## config.mk

```make
export PLATFORM = ihp-sg13g2
export DESIGN_NAME = pipe_ctrl
export DESIGN_NICKNAME = d
export VERILOG_FILES = /design/src/rtl/pipe_pkg.sv /design/src/rtl/fwd_match.sv /design/src/rtl/pipe_ctrl.sv
export SDC_FILE = /design/constraint.sdc
export NUM_CORES = 1
export LEC_CHECK = 0
export ABC_AREA = 1
export ABC_CLOCK_PERIOD_IN_PS = 2100
export CAP_MARGIN = 20
export CORE_AREA = 18 18 81 84
export CTS_BUF_LIST = sg13g2_buf_2 sg13g2_buf_4 sg13g2_buf_8
export DETAILED_ROUTE_END_ITERATION = 10
export DIE_AREA = 0 0 99 102
export DONT_BUFFER_PORTS = 1
export GPL_ROUTABILITY_DRIVEN = 1
export PLACE_DENSITY = 0.69
export SLEW_MARGIN = 30
export SYNTH_ARGS = -nofsm -noshare
export SYNTH_HDL_FRONTEND = slang
export SYNTH_HIERARCHICAL = 1
export SYNTH_SLANG_ARGS = --single-unit
export TNS_END_PERCENT = 100
```

## constraint.sdc

```tcl
create_clock -name clk -period 2.1 [get_ports clk]
set_input_delay 0.315 -clock clk [delete_from_list [all_inputs] [get_ports clk]]
set_output_delay 0.315 -clock clk [all_outputs]
set_load 0.005 [all_outputs]
```

## src/rtl/pipe_pkg.sv

```systemverilog
// Shared types and constants for the pipeline hazard controller.
// Scoreboard entries travel alongside the instruction in each stage.
package pipe_pkg;

    localparam int FWD_RF     = 0;
    localparam int MAX_STAGES = 8;

    typedef struct packed {
        logic       valid;
        logic [4:0] rd;
        logic       reg_we;
        logic       is_load;
    } sb_entry_t;

    localparam int SB_W = $bits(sb_entry_t);

    function automatic logic src_hit(
        input sb_entry_t  e,
        input logic [4:0] rs,
        input logic       used
    );
        return e.valid & e.reg_we & used
            & (e.rd == rs) & (e.rd != 5'd0);
    endfunction

endpackage

```

## src/rtl/fwd_match.sv

```systemverilog
// Per-operand producer search over stages 2..STAGES-1.
// Youngest producer wins; flags loads whose data is not ready yet.
module fwd_match
    import pipe_pkg::*;
#(
    parameter int STAGES     = 3,
    parameter int LOAD_STAGE = STAGES - 1
) (
    input  logic [(STAGES-2)*SB_W-1:0] ent_i,
    input  logic [4:0]                 rs_i,
    input  logic                       used_i,
    output logic [$clog2(STAGES)-1:0]  sel_o,
    output logic                       ilk_o
);

    localparam int FW = $clog2(STAGES);

    sb_entry_t e;

    // Walk oldest to youngest so the youngest match is the one kept.
    always_comb begin
        e     = '0;
        sel_o = FW'(FWD_RF);
        ilk_o = 1'b0;
        for (int s = STAGES - 1; s >= 2; s--) begin
            e = ent_i[(s-2)*SB_W +: SB_W];
            if (src_hit(e, rs_i, used_i)) begin
                sel_o = FW'(s);
                ilk_o = e.is_load && (s < LOAD_STAGE);
            end
        end
    end

endmodule

```

## src/rtl/pipe_ctrl.sv

```systemverilog
// In-order pipeline control: forwarding, load interlock, freeze, redirect.
// Define PIPE_CTRL_PERF_EN to add the perf_freeze/interlock/flush counters.
module pipe_ctrl
    import pipe_pkg::*;
#(
    parameter int STAGES     = 3,
    parameter int LOAD_STAGE = STAGES - 1
) (
    input  logic                      clk,
    input  logic                      reset,
    input  logic                      dec_valid,
    input  logic                      dec_reg_we,
    input  logic                      dec_is_load,
    input  logic [4:0]                dec_rd,
    input  logic [4:0]                ex_rs1,
    input  logic [4:0]                ex_rs2,
    input  logic                      ex_rs1_used,
    input  logic                      ex_rs2_used,
    input  logic                      redirect,
    input  logic                      ext_stall,
    input  logic                      mem_pause,
    output logic [STAGES-1:0]         stage_en,
    output logic [STAGES-1:0]         stage_valid,
    output logic [$clog2(STAGES)-1:0] fwd_a,
    output logic [$clog2(STAGES)-1:0] fwd_b,
    output logic                      ex_fire,
    output logic                      pc_en,
`ifdef PIPE_CTRL_PERF_EN
    output logic [31:0]               perf_freeze,
    output logic [31:0]               perf_interlock,
    output logic [31:0]               perf_flush,
`endif
    output logic                      fetch_flush
);

    localparam int FW = $clog2(STAGES);

    sb_entry_t [STAGES-1:1] ent_q;
    sb_entry_t [STAGES-1:1] ent_d;
    logic                   kill0_q;
    logic                   kill0_d;

    sb_entry_t                   ent0;
    logic [(STAGES-2)*SB_W-1:0] tail_flat;
    logic [FW-1:0]               sel_a;
    logic [FW-1:0]               sel_b;
    logic                        ilk_a;
    logic                        ilk_b;
    logic                        freeze;
    logic                        ilk_raw;
    logic                        ilk_bub;

    // kill0_q marks the held stage 0 instruction as wrong-path.
    always_comb begin
        ent0.valid   = dec_valid & ~kill0_q;
        ent0.rd      = dec_rd;
        ent0.reg_we  = dec_reg_we;
        ent0.is_load = dec_is_load;
    end

    always_comb begin
        tail_flat = '0;
        for (int s = 2; s < STAGES; s++) begin
            tail_flat[(s-2)*SB_W +: SB_W] = ent_q[s];
        end
    end

    fwd_match #(
        .STAGES    (STAGES),
        .LOAD_STAGE(LOAD_STAGE)
    ) u_fwd_a (
        .ent_i (tail_flat),
        .rs_i  (ex_rs1),
        .used_i(ex_rs1_used),
        .sel_o (sel_a),
        .ilk_o (ilk_a)
    );

    fwd_match #(
        .STAGES    (STAGES),
        .LOAD_STAGE(LOAD_STAGE)
    ) u_fwd_b (
        .ent_i (tail_flat),
        .rs_i  (ex_rs2),
        .used_i(ex_rs2_used),
        .sel_o (sel_b),
        .ilk_o (ilk_b)
    );

    assign freeze  = ext_stall | mem_pause;
    assign ilk_raw = ilk_a | ilk_b;
    assign ilk_bub = ilk_raw & ~freeze & ~reset;

    always_comb begin
        stage_en    = '1;
        pc_en       = 1'b1;
        ex_fire     = 1'b0;
        fetch_flush = 1'b0;
        if (reset) begin
            fetch_flush = 1'b1;
        end else if (freeze) begin
            stage_en = '0;
            pc_en    = 1'b0;
        end else if (ilk_raw) begin
            stage_en[1:0] = 2'b00;
            pc_en         = 1'b0;
        end else begin
            ex_fire     = ent_q[1].valid;
            fetch_flush = ent_q[1].valid & redirect;
        end
    end

    always_comb begin
        stage_valid    = '0;
        stage_valid[0] = ent0.valid & ~reset;
        for (int s = 1; s < STAGES; s++) begin
            stage_valid[s] = ent_q[s].valid & ~reset;
        end
    end

    assign fwd_a = reset ? FW'(FWD_RF) : sel_a;
    assign fwd_b = reset ? FW'(FWD_RF) : sel_b;

    always_comb begin
        ent_d   = ent_q;
        kill0_d = kill0_q;
        if (stage_en[1]) begin
            ent_d[1] = fetch_flush ? '0 : ent0;
        end
        for (int s = 2; s < STAGES; s++) begin
            if (stage_en[s]) begin
                ent_d[s] = ent_q[s-1];
            end
        end
        // The stalled consumer stays in stage 1; stage 2 gets a hole.
        if (ilk_bub) begin
            ent_d[2] = '0;
        end
        if (stage_en[0]) begin
            kill0_d = fetch_flush;
        end
    end

    always_ff @(posedge clk) begin
        if (reset) begin
            ent_q   <= '0;
            kill0_q <= 1'b1;
        end else begin
            ent_q   <= ent_d;
            kill0_q <= kill0_d;
        end
    end

`ifdef PIPE_CTRL_PERF_EN
    logic [31:0] perf_freeze_q;
    logic [31:0] perf_ilk_q;
    logic [31:0] perf_flush_q;

    always_ff @(posedge clk) begin
        if (reset) begin
            perf_freeze_q <= '0;
            perf_ilk_q    <= '0;
            perf_flush_q  <= '0;
        end else begin
            if (freeze) begin
                perf_freeze_q <= perf_freeze_q + 32'd1;
            end
            if (ilk_bub) begin
                perf_ilk_q <= perf_ilk_q + 32'd1;
            end
            if (fetch_flush) begin
                perf_flush_q <= perf_flush_q + 32'd1;
            end
        end
    end

    assign perf_freeze    = perf_freeze_q;
    assign perf_interlock = perf_ilk_q;
    assign perf_flush     = perf_flush_q;
`endif

endmodule

```

==> results of run 1 <==
## cell type report
type | instances | area [sq um] | area share, %
multi-input combinational | 104 | 930.8 | 47.59
sequential | 15 | 734.8 | 37.57
inverter | 13 | 87.09 | 4.453
clock buffer | 5 | 45.36 | 2.319
tie | 19 | 137.9 | 7.050
clock inverter | 1 | 5.443 | 0.2783
timing repair buffer | 2 | 14.52 | 0.7421
## critical path: stages (launching register included)
cell and delay [ns]:
dfrbpq_1 0.27, inv_2 0.05, nand2_1 0.04, nand2_2 0.05
nor2_2 0.05, nand2_2 0.06, nor3_2 0.06, nor2b_1 0.13
## cells in the final DEF (no fill, tap or decap), drive strengths merged
master,n
a21oi,15
buf,7
dfrbpq,15
inv,14
nand2,46
nand2b,3
nand3,6
nor2,17
nor2b,7
nor3,5
o21ai,1
tiehi,15
tielo,4
xnor2,2
xor2,2
## state kept, by name, summed over array words and instances, names as in the netlist
name / flops
kill0_q: 1
ent_q: 14
## stage by stage
step	utilization, %	worst slack, ns
finish	48.78	0.8826
global route	48.78	0.7811
CTS	48.78	0.8680
detailed placement	47.51	0.9546
global placement	47.51	0.9707
floorplan	-	1.098
## how the worst min path moves through the flow
stage | end | startpoint
after floorplan | kill0_q | kill0_q
after global placement | kill0_q | kill0_q
after detailed placement | ent_q[14] | ent_q[6]
after CTS | ent_q[4] | reset
after global routing | ent_q[3] | reset
final | ent_q[4] | reset
## per-layer routing
metal | wire, microns | GRT usage [%] | share of wire (%) | vias to the layer above
Metal4 | 49 | 0 | 1.5 | 2
Metal3 | 1394 | 7.098 | 43 | 12
Metal2 | 1774 | 13.54 | 55 | 341
Metal5 | 17 | 0 | 0.53 | -
Metal1 | - | - | - | 462
## power breakdown
part | switching (mW) | internal, mW
combinational | 0.0248 | 0.0120
sequential | 0.00305 | 0.391
clock | 0.0607 | 0.0483
total | 0.0886 | 0.452
==> results.toml, run 1 <==
[sta]
fanout_violations = 0
fmaxAchievable_mhz = 821.4
finalSetupViolations = 0
finalHoldViolCount = 0
setup_tns_ns = 0
slew_headroom_pct = 84.98
rsz0062_at_grt = "false"
worst_pin_slew_ns = 0.3766
slew_viol_final = 0
hold_slack_ns = 0.1839
period_needed_ns = 1.217
fin_crit_sh_pct = 57.97
worst_clock_skew_ns = 0.004860

[floorplan]
num_rows = 17
core-area_sq_mm = 0.004010
start_util_pct = 47.06
die_h_microns = 102
die_w_microns = 99
n_tap_cell = 0
io_pins = 38
dieArea_sq_mm = 0.01010

[detailed_routing]
wire_per_inst_microns = 20.35
via_per_inst = 5.138
num_vias = 817
routed_wl_mm = 3.236
drt-initial-drc-count = 35
ant_nets = 0
first_pass_iters = 4
drc_errors = 0

[global_routing]
overflow = 0
antenna_found_initial = 0
grt_pass1_vias = 826
grtUsageTotal_pct = 4.996
grt_pass1_wl_mm = 5.234
grt_max_degree = 12

[setup_path]
worst-path-max-fanout = 7
ff2ff_path_depth = 5
required_ns = 1.78
timing.rr.end = "ent_q[2]"
endpoint_kind = "primary output"
critPathArrivalTime_ns = 0.90
rr_startpoint = "ent_q[7]"
crit_path_end = "fwd_b[1]"
critical_path.startpoint = "ent_q[12]"
crit_path_start_kind = "flop"
r2r_slack_ns = 1.35
path_class = "flop to primary output"

[layout]
diodes = 0
drive_gt1_share_pct = 20.75
fin_cells = 159
design_area_sq_mm = 0.001956
fill_cells = 265
fin_nets = 185
area_growth_pct = 3.654

[placed_design]
hpwlAfterDp_mm = 2.716
dp_cells = 153
io_buffer_count = 0
gp_routability_congestion = 0.5011
placed_area_sq_mm = 0.001905

[pwr]
finalPower_mw = 0.5405
p_leak_nw = 129.7
ir_drop_mv = 1.704
power.density_mw_per_mm2 = 276.3

[cts]
clock_sinks = 15
cts_hold_buf = 0
h-tree-depth = 2
post_cts_resized = 0
clock-root-buffer = "buf_2"
clkTransAtPathRegs_ns = 0.05
postCtsSetupBuffers = 0
cts_tree = "built"
cts_made_buffers = 5
clock_path_buffers = 2
insertion_delay_ns = 0.18

[logic_synthesis]
synth_cells = 144
syn_area_per_cell_sq_um = 13.10
netlist_area_sq_mm = 0.001887
synth_warnings = 5

[hold_path]
hp-class = "input port to flop"
hold_depth = 1

[flow_run]
maxCapViolCount = 0

[status]
outcome = "finished, final reports clean"
No activity file was read; power rests on OpenSTA's default activity.
==> inputs of run 2 (changes only) <==
--- a/config.mk
+++ b/config.mk
@@ -6,7 +6,7 @@
 export NUM_CORES = 1
 export LEC_CHECK = 0
 export ABC_AREA = 1
-export ABC_CLOCK_PERIOD_IN_PS = 2100
+export ABC_CLOCK_PERIOD_IN_PS = 980
 export CAP_MARGIN = 20
 export CORE_AREA = 18 18 81 84
 export CTS_BUF_LIST = sg13g2_buf_2 sg13g2_buf_4 sg13g2_buf_8
@@ -14,7 +14,7 @@
 export DIE_AREA = 0 0 99 102
 export DONT_BUFFER_PORTS = 1
 export GPL_ROUTABILITY_DRIVEN = 1
-export PLACE_DENSITY = 0.69
+export PLACE_DENSITY = 0.71
 export SLEW_MARGIN = 30
 export SYNTH_ARGS = -nofsm -noshare
 export SYNTH_HDL_FRONTEND = slang
==> constraint.sdc (replaced) <==
create_clock -name clk -period 0.98 [get_ports clk]
set_input_delay 0.147 -clock clk [delete_from_list [all_inputs] [get_ports clk]]
set_output_delay 0.147 -clock clk [all_outputs]
set_load 0.005 [all_outputs]
==> run 2 against run 1 <==
Compared with the run above:
- the run now ends with negative setup slack unresolved
- sequential share of layout area is 0.96 points lower
- critical path type unchanged
- final cell count up 3.8%
- die area unchanged
- clock-buffer cell count unchanged
- non-clock buffer count grew 6
- critical path depth did not move
- clock skew is essentially flat
- highest routed layer is now Metal4
- flip-flop and latch count unchanged
- first-iteration DRC count up 74%
- hold slack worse by 0.12 ns
==> results.toml, run 2 (same netlist as run 1, synthesis figures left out) <==
[sta]
slew_headroom_pct = 87.45
finalHoldViolCount = 0
worst_pin_slew_ns = 0.3148
fmaxAchievable_mhz = 1006
rsz0062_at_grt = "true"
fanout_violations = 0
finalSetupViolations = 1
hold_slack_ns = 0.06097
worst_clock_skew_ns = 0.004838
fin_crit_sh_pct = 101.4
fin_ws_ns = -0.01358
slew_viol_final = 0
period_needed_ns = 0.9936

[pwr]
internal_power_mw = 0.9742
pwr-share-seq_pct = 72.4
power.density_mw_per_mm2 = 575.7
switching_power_mw = 0.1956
ir_drop_mv = 5.787
p_leak_nw = 125.1
finalPower_mw = 1.170
clockPowerShare_pct = 20.3
swShare_pct = 16.72
combPwrFrac_pct = 7.3

[detailed_routing]
routed_wl_mm = 3.372
drc_errors = 0
first_pass_iters = 4
wire_per_inst_microns = 20.44
num_vias = 860
ant_nets = 0
drt-initial-drc-count = 61
via_per_inst = 5.212

[setup_path]
crit_path_start_kind = "flop"
path_class = "flop to primary output"
worst-path-max-fanout = 5
required_ns = 0.83
endpoint_kind = "primary output"
ff2ff_path_depth = 5
critPathArrivalTime_ns = 0.85

[cts]
clock-root-buffer = "buf_2"
clkTransAtPathRegs_ns = 0.05
insertion_delay_ns = 0.18
h-tree-depth = 2
clock_path_buffers = 2
clock_sinks = 15
cts_tree = "built"
cts_made_buffers = 5

[global_routing]
grtUsageTotal_pct = 4.881
busiest_layer = "Metal2"
antenna_found_initial = 0
grt_max_degree = 12
grt_pass1_vias = 874
overflow = 0
use_metal2_pct = 12.74
grt_pass1_wl_mm = 5.277
metal3_usage_pct = 7.321
use_metal4_pct = 0

[floorplan]
n_tap_cell = 0
start_util_pct = 47.06
die_w_microns = 99
io_pins = 38
die_h_microns = 102
dieArea_sq_mm = 0.01010
num_rows = 17
core-area_sq_mm = 0.004010

[layout]
top_regs = "ent_q x14, kill0_q x1"
fin_nets = 191
layout_common_cells = "37 x nand2_1, 15 x tiehi, 13 x a21oi_1"
diodes = 0
drive_gt1_share_pct = 25.45
top_register = "ent_q"
fin_cells = 165
area_growth_pct = 7.692
largest_register_ffs = 14
fill_cells = 264
design_area_sq_mm = 0.002032
layout_commonest_cell = "nand2_1"

[status]
violations = "negative setup slack"
outcome = "finished with violations"

[placed_design]
post-place-ws_ns = 0.1187
placed_area_sq_mm = 0.001927
dp_cells = 156
gp_routability_congestion = 0.5339
io_buffer_count = 0
hpwlAfterDp_mm = 2.743

[hold_path]
hold_depth = 2
hp-class = "input port to flop"

[flow_run]
maxCapViolCount = 0
## run 2: changes by cell type in the layout (fill, tap and decap cells not counted), sizes merged
cell | before | now
buf | 7 | 12
dlygate4sd3 | 0 | 1
## run 2: layout make-up
class	instances	area, sq um	share of cell area (%)
multi-input combinational	104	945.3	46.52
sequential	15	743.9	36.61
tie	19	137.9	6.786
inverter	13	87.09	4.286
timing repair buffer	8	67.13	3.304
clock buffer	5	45.36	2.232
clock inverter	1	5.443	0.2679
## run 2: timing repair
| action | CTS | global route |
|---|---|---|
| resized for setup | 8 | 1 |
| endpoints found under the hold margin | 0 | 2 |
| setup buffers | 1 | 1 |
| endpoints found under the setup margin | 2 | 2 |
| hold buffers | 0 | 1 |
## run 2: per-stage QoR
stage          util [%]  TNS [ns]
2_1_floorplan         -         0
3_3_place_gp      48.05         0
3_5_place_dp      48.05         0
4_1_cts           50.00  -0.02343
5_1_grt           50.68   -0.1728
6_report          50.68  -0.01358
## run 2: routing by layer
metal   part of all wire (%)  wire length, microns
Metal2                    53                  1796
Metal3                    44                  1479
Metal4                   2.8                    96
Metal5                     0                     0
## run 2: power groups by stage
stage | Sequential, mW | Clock [mW] | Combinational (mW)
finish | 0.847 | 0.237 | 0.0856
global route | 0.846 | 0.272 | 0.0992
CTS | 0.846 | 0.250 | 0.0807
detailed placement | 0.857 | 0 | 0.0797
global placement | 0.856 | 0 | 0.0765
floorplan | 0.855 | 0 | 0.0815
## run 2: final timing paths
kind	startpoint	to	slack [ns]
max	ent_q[13]	fwd_a[1]	-0.01
min	dec_rd[3]	ent_q[5]	0.06
max reg2reg	ent_q[7]	ent_q[1]	0.27
min reg2reg	ent_q[6]	ent_q[14]	0.31
## run 2: worst max-delay path: stages (launching register included)
cell and delay [ns]:
dfrbpq_2 0.22, inv_2 0.05, nand2_2 0.04, nand2_2 0.05, nor2_2 0.06, nand2_2 0.06
nor3_2 0.07, nor2b_2 0.13
==> inputs of run 3 (changes only) <==
--- a/config.mk
+++ b/config.mk
@@ -14,10 +14,10 @@
 export DIE_AREA = 0 0 99 102
 export DONT_BUFFER_PORTS = 1
 export GPL_ROUTABILITY_DRIVEN = 1
-export PLACE_DENSITY = 0.71
+export PLACE_DENSITY_LB_ADDON = 0.2
+export SETUP_SLACK_MARGIN = 0.1
 export SLEW_MARGIN = 30
 export SYNTH_ARGS = -nofsm -noshare
 export SYNTH_HDL_FRONTEND = slang
 export SYNTH_HIERARCHICAL = 1
 export SYNTH_SLANG_ARGS = --single-unit
-export TNS_END_PERCENT = 100
==> run 3 against run 2 <==
Compared with the run above:
- the run still ends with negative setup slack unresolved
- clock skew decreased by 0.0022 ns
- utilization grew 0.81 points
- setup slack better by 0.011 ns
- critical path type unchanged
- critical endpoint unchanged
- largest power group unchanged
==> results.toml, run 3 (same netlist as run 1, synthesis figures left out) <==
[status]
outcome = "finished with violations"
violations = "negative setup slack"

[sta]
finalSetupViolations = 1
slew_viol_final = 0
fmaxAchievable_mhz = 1017
slew_headroom_pct = 87.04
rsz0062_at_grt = "true"
fin_crit_sh_pct = 100.3
worst_clock_skew_ns = 0.002625
period_needed_ns = 0.9830
hold_slack_ns = 0.06263
fin_ws_ns = -0.002951
fanout_violations = 0
finalHoldViolCount = 0
worst_pin_slew_ns = 0.3249

[layout]
top_regs = "ent_q x14, kill0_q x1"
design_area_sq_mm = 0.002065
top_register = "ent_q"
area_growth_pct = 9.423
largest_register_ffs = 14
drive_gt1_share_pct = 28.14
fin_nets = 193
diodes = 0
layout_common_cells = "34 x nand2_1, 15 x tiehi, 13 x a21oi_1"
layout_commonest_cell = "nand2_1"

[setup_path]
path_cells = "inv_2, nand2_2, nand2_2, nor2_2, nand2_2, nor3_2, nor2b_2"
cpMostUsedCell = "nand2_2"
endpoint_kind = "primary output"
path_buf_inv = 1
critPathArrivalTime_ns = 0.84
slowest_delay_ns = 0.23
worst-path-max-fanout = 7
path_class = "flop to primary output"
required_ns = 0.83
crit_path_start_kind = "flop"
critPathTopFamily = "simple AND/OR/NAND/NOR gates"
cp_slowest_cell = "dfrbpq_2"

[global_routing]
overflow = 0
grt_pass1_vias = 851
antenna_found_initial = 0
grt_max_degree = 12
grt_pass1_wl_mm = 5.140
grtUsageTotal_pct = 4.808

[pwr]
power.density_mw_per_mm2 = 565.5
finalPower_mw = 1.168
p_leak_nw = 125.3
ir_drop_mv = 2.950

[detailed_routing]
drc_errors = 0
num_vias = 814
first_pass_iters = 4
drt-initial-drc-count = 46
routed_wl_mm = 3.223
via_per_inst = 4.874
ant_nets = 0
wire_per_inst_microns = 19.30

[placed_design]
placed_area_sq_mm = 0.001927
hpwlAfterDp_mm = 2.617
io_buffer_count = 0
gp_routability_congestion = 0.5346

[floorplan]
dieArea_sq_mm = 0.01010
num_rows = 17
n_tap_cell = 0
die_h_microns = 102
start_util_pct = 47.06
io_pins = 38
core-area_sq_mm = 0.004010
die_w_microns = 99

[cts]
clock-root-buffer = "buf_2"
clock_sinks = 15
insertion_delay_ns = 0.18
cts_made_buffers = 5
cts_tree = "built"
clock_path_buffers = 2
clkTransAtPathRegs_ns = 0.05
h-tree-depth = 2

[flow_run]
maxCapViolCount = 0

[hold_path]
hp-class = "input port to flop"
## run 3: cell types whose count changed in the layout (fill, tap and decap cells not counted), sizes merged
cell,before,now
buf,12,14
## run 3: path summary, 6_finish.rpt
check | start | to | slack [ns] | depth (start not counted)
hold / removal | dec_reg_we | ent_q[1] | 0.06 | 2
setup / recovery | ent_q[12] | fwd_a[1] | -0.003 | 7
setup reg to reg | ent_q[7] | ent_q[7] | 0.32 | 5
hold reg to reg | ent_q[1] | ent_q[1] | 0.30 | 2
## run 3: metal layers
layer	vias up	global-route usage [%]	wire length, microns
Metal2	327	12.13	1775
Metal4	0	0	39
Metal3	10	7.544	1407
Metal1	477	-	-
Metal5	-	0	0
## run 3: per-stage QoR
step	std cells	utilization [%]	setup slack (ns)	TNS, ns
after floorplan	160	-	0.2201	0
after detailed placement	156	48.05	0.1318	0
after global placement	156	48.05	0.1464	0
final	167	51.49	-0.002951	-0.002951
after global routing	167	51.49	-0.09935	-0.1806
after CTS	164	50.54	-0.008875	-0.01035
## run 3: repair_timing
item / in CTS / in global routing
endpoints found under the setup margin: 4 / 4
hold endpoints to repair: 0 / 2
setup buffers: 2 / 2
hold buffers: 0 / 1
gates resized for setup: 12 / 2
pin swaps: 1 / 0
## run 3: area by class of cell
type / instances / area [sq um]
flip-flops and latches: 15 / 743.9
fillers: 257 / 1945
repair buffers: 10 / 81.65
inverters: 13 / 87.09
clock inverters: 1 / 5.443
clock buffers: 5 / 45.36
tie cells: 19 / 137.9
multi-input cells: 104 / 963.4
## run 3: worst register-to-register path: cells and delay by family, from the launching register on
kind	cells	stage delay, ns
flip-flops	1	0.21
AND/OR/NAND/NOR	5	0.33
## run 3: power breakdown
part	switching (mW)	internal (mW)	total [mW]
clock network	0.132	0.104	0.236
logic	0.0542	0.0313	0.0856
registers	0.00611	0.840	0.846
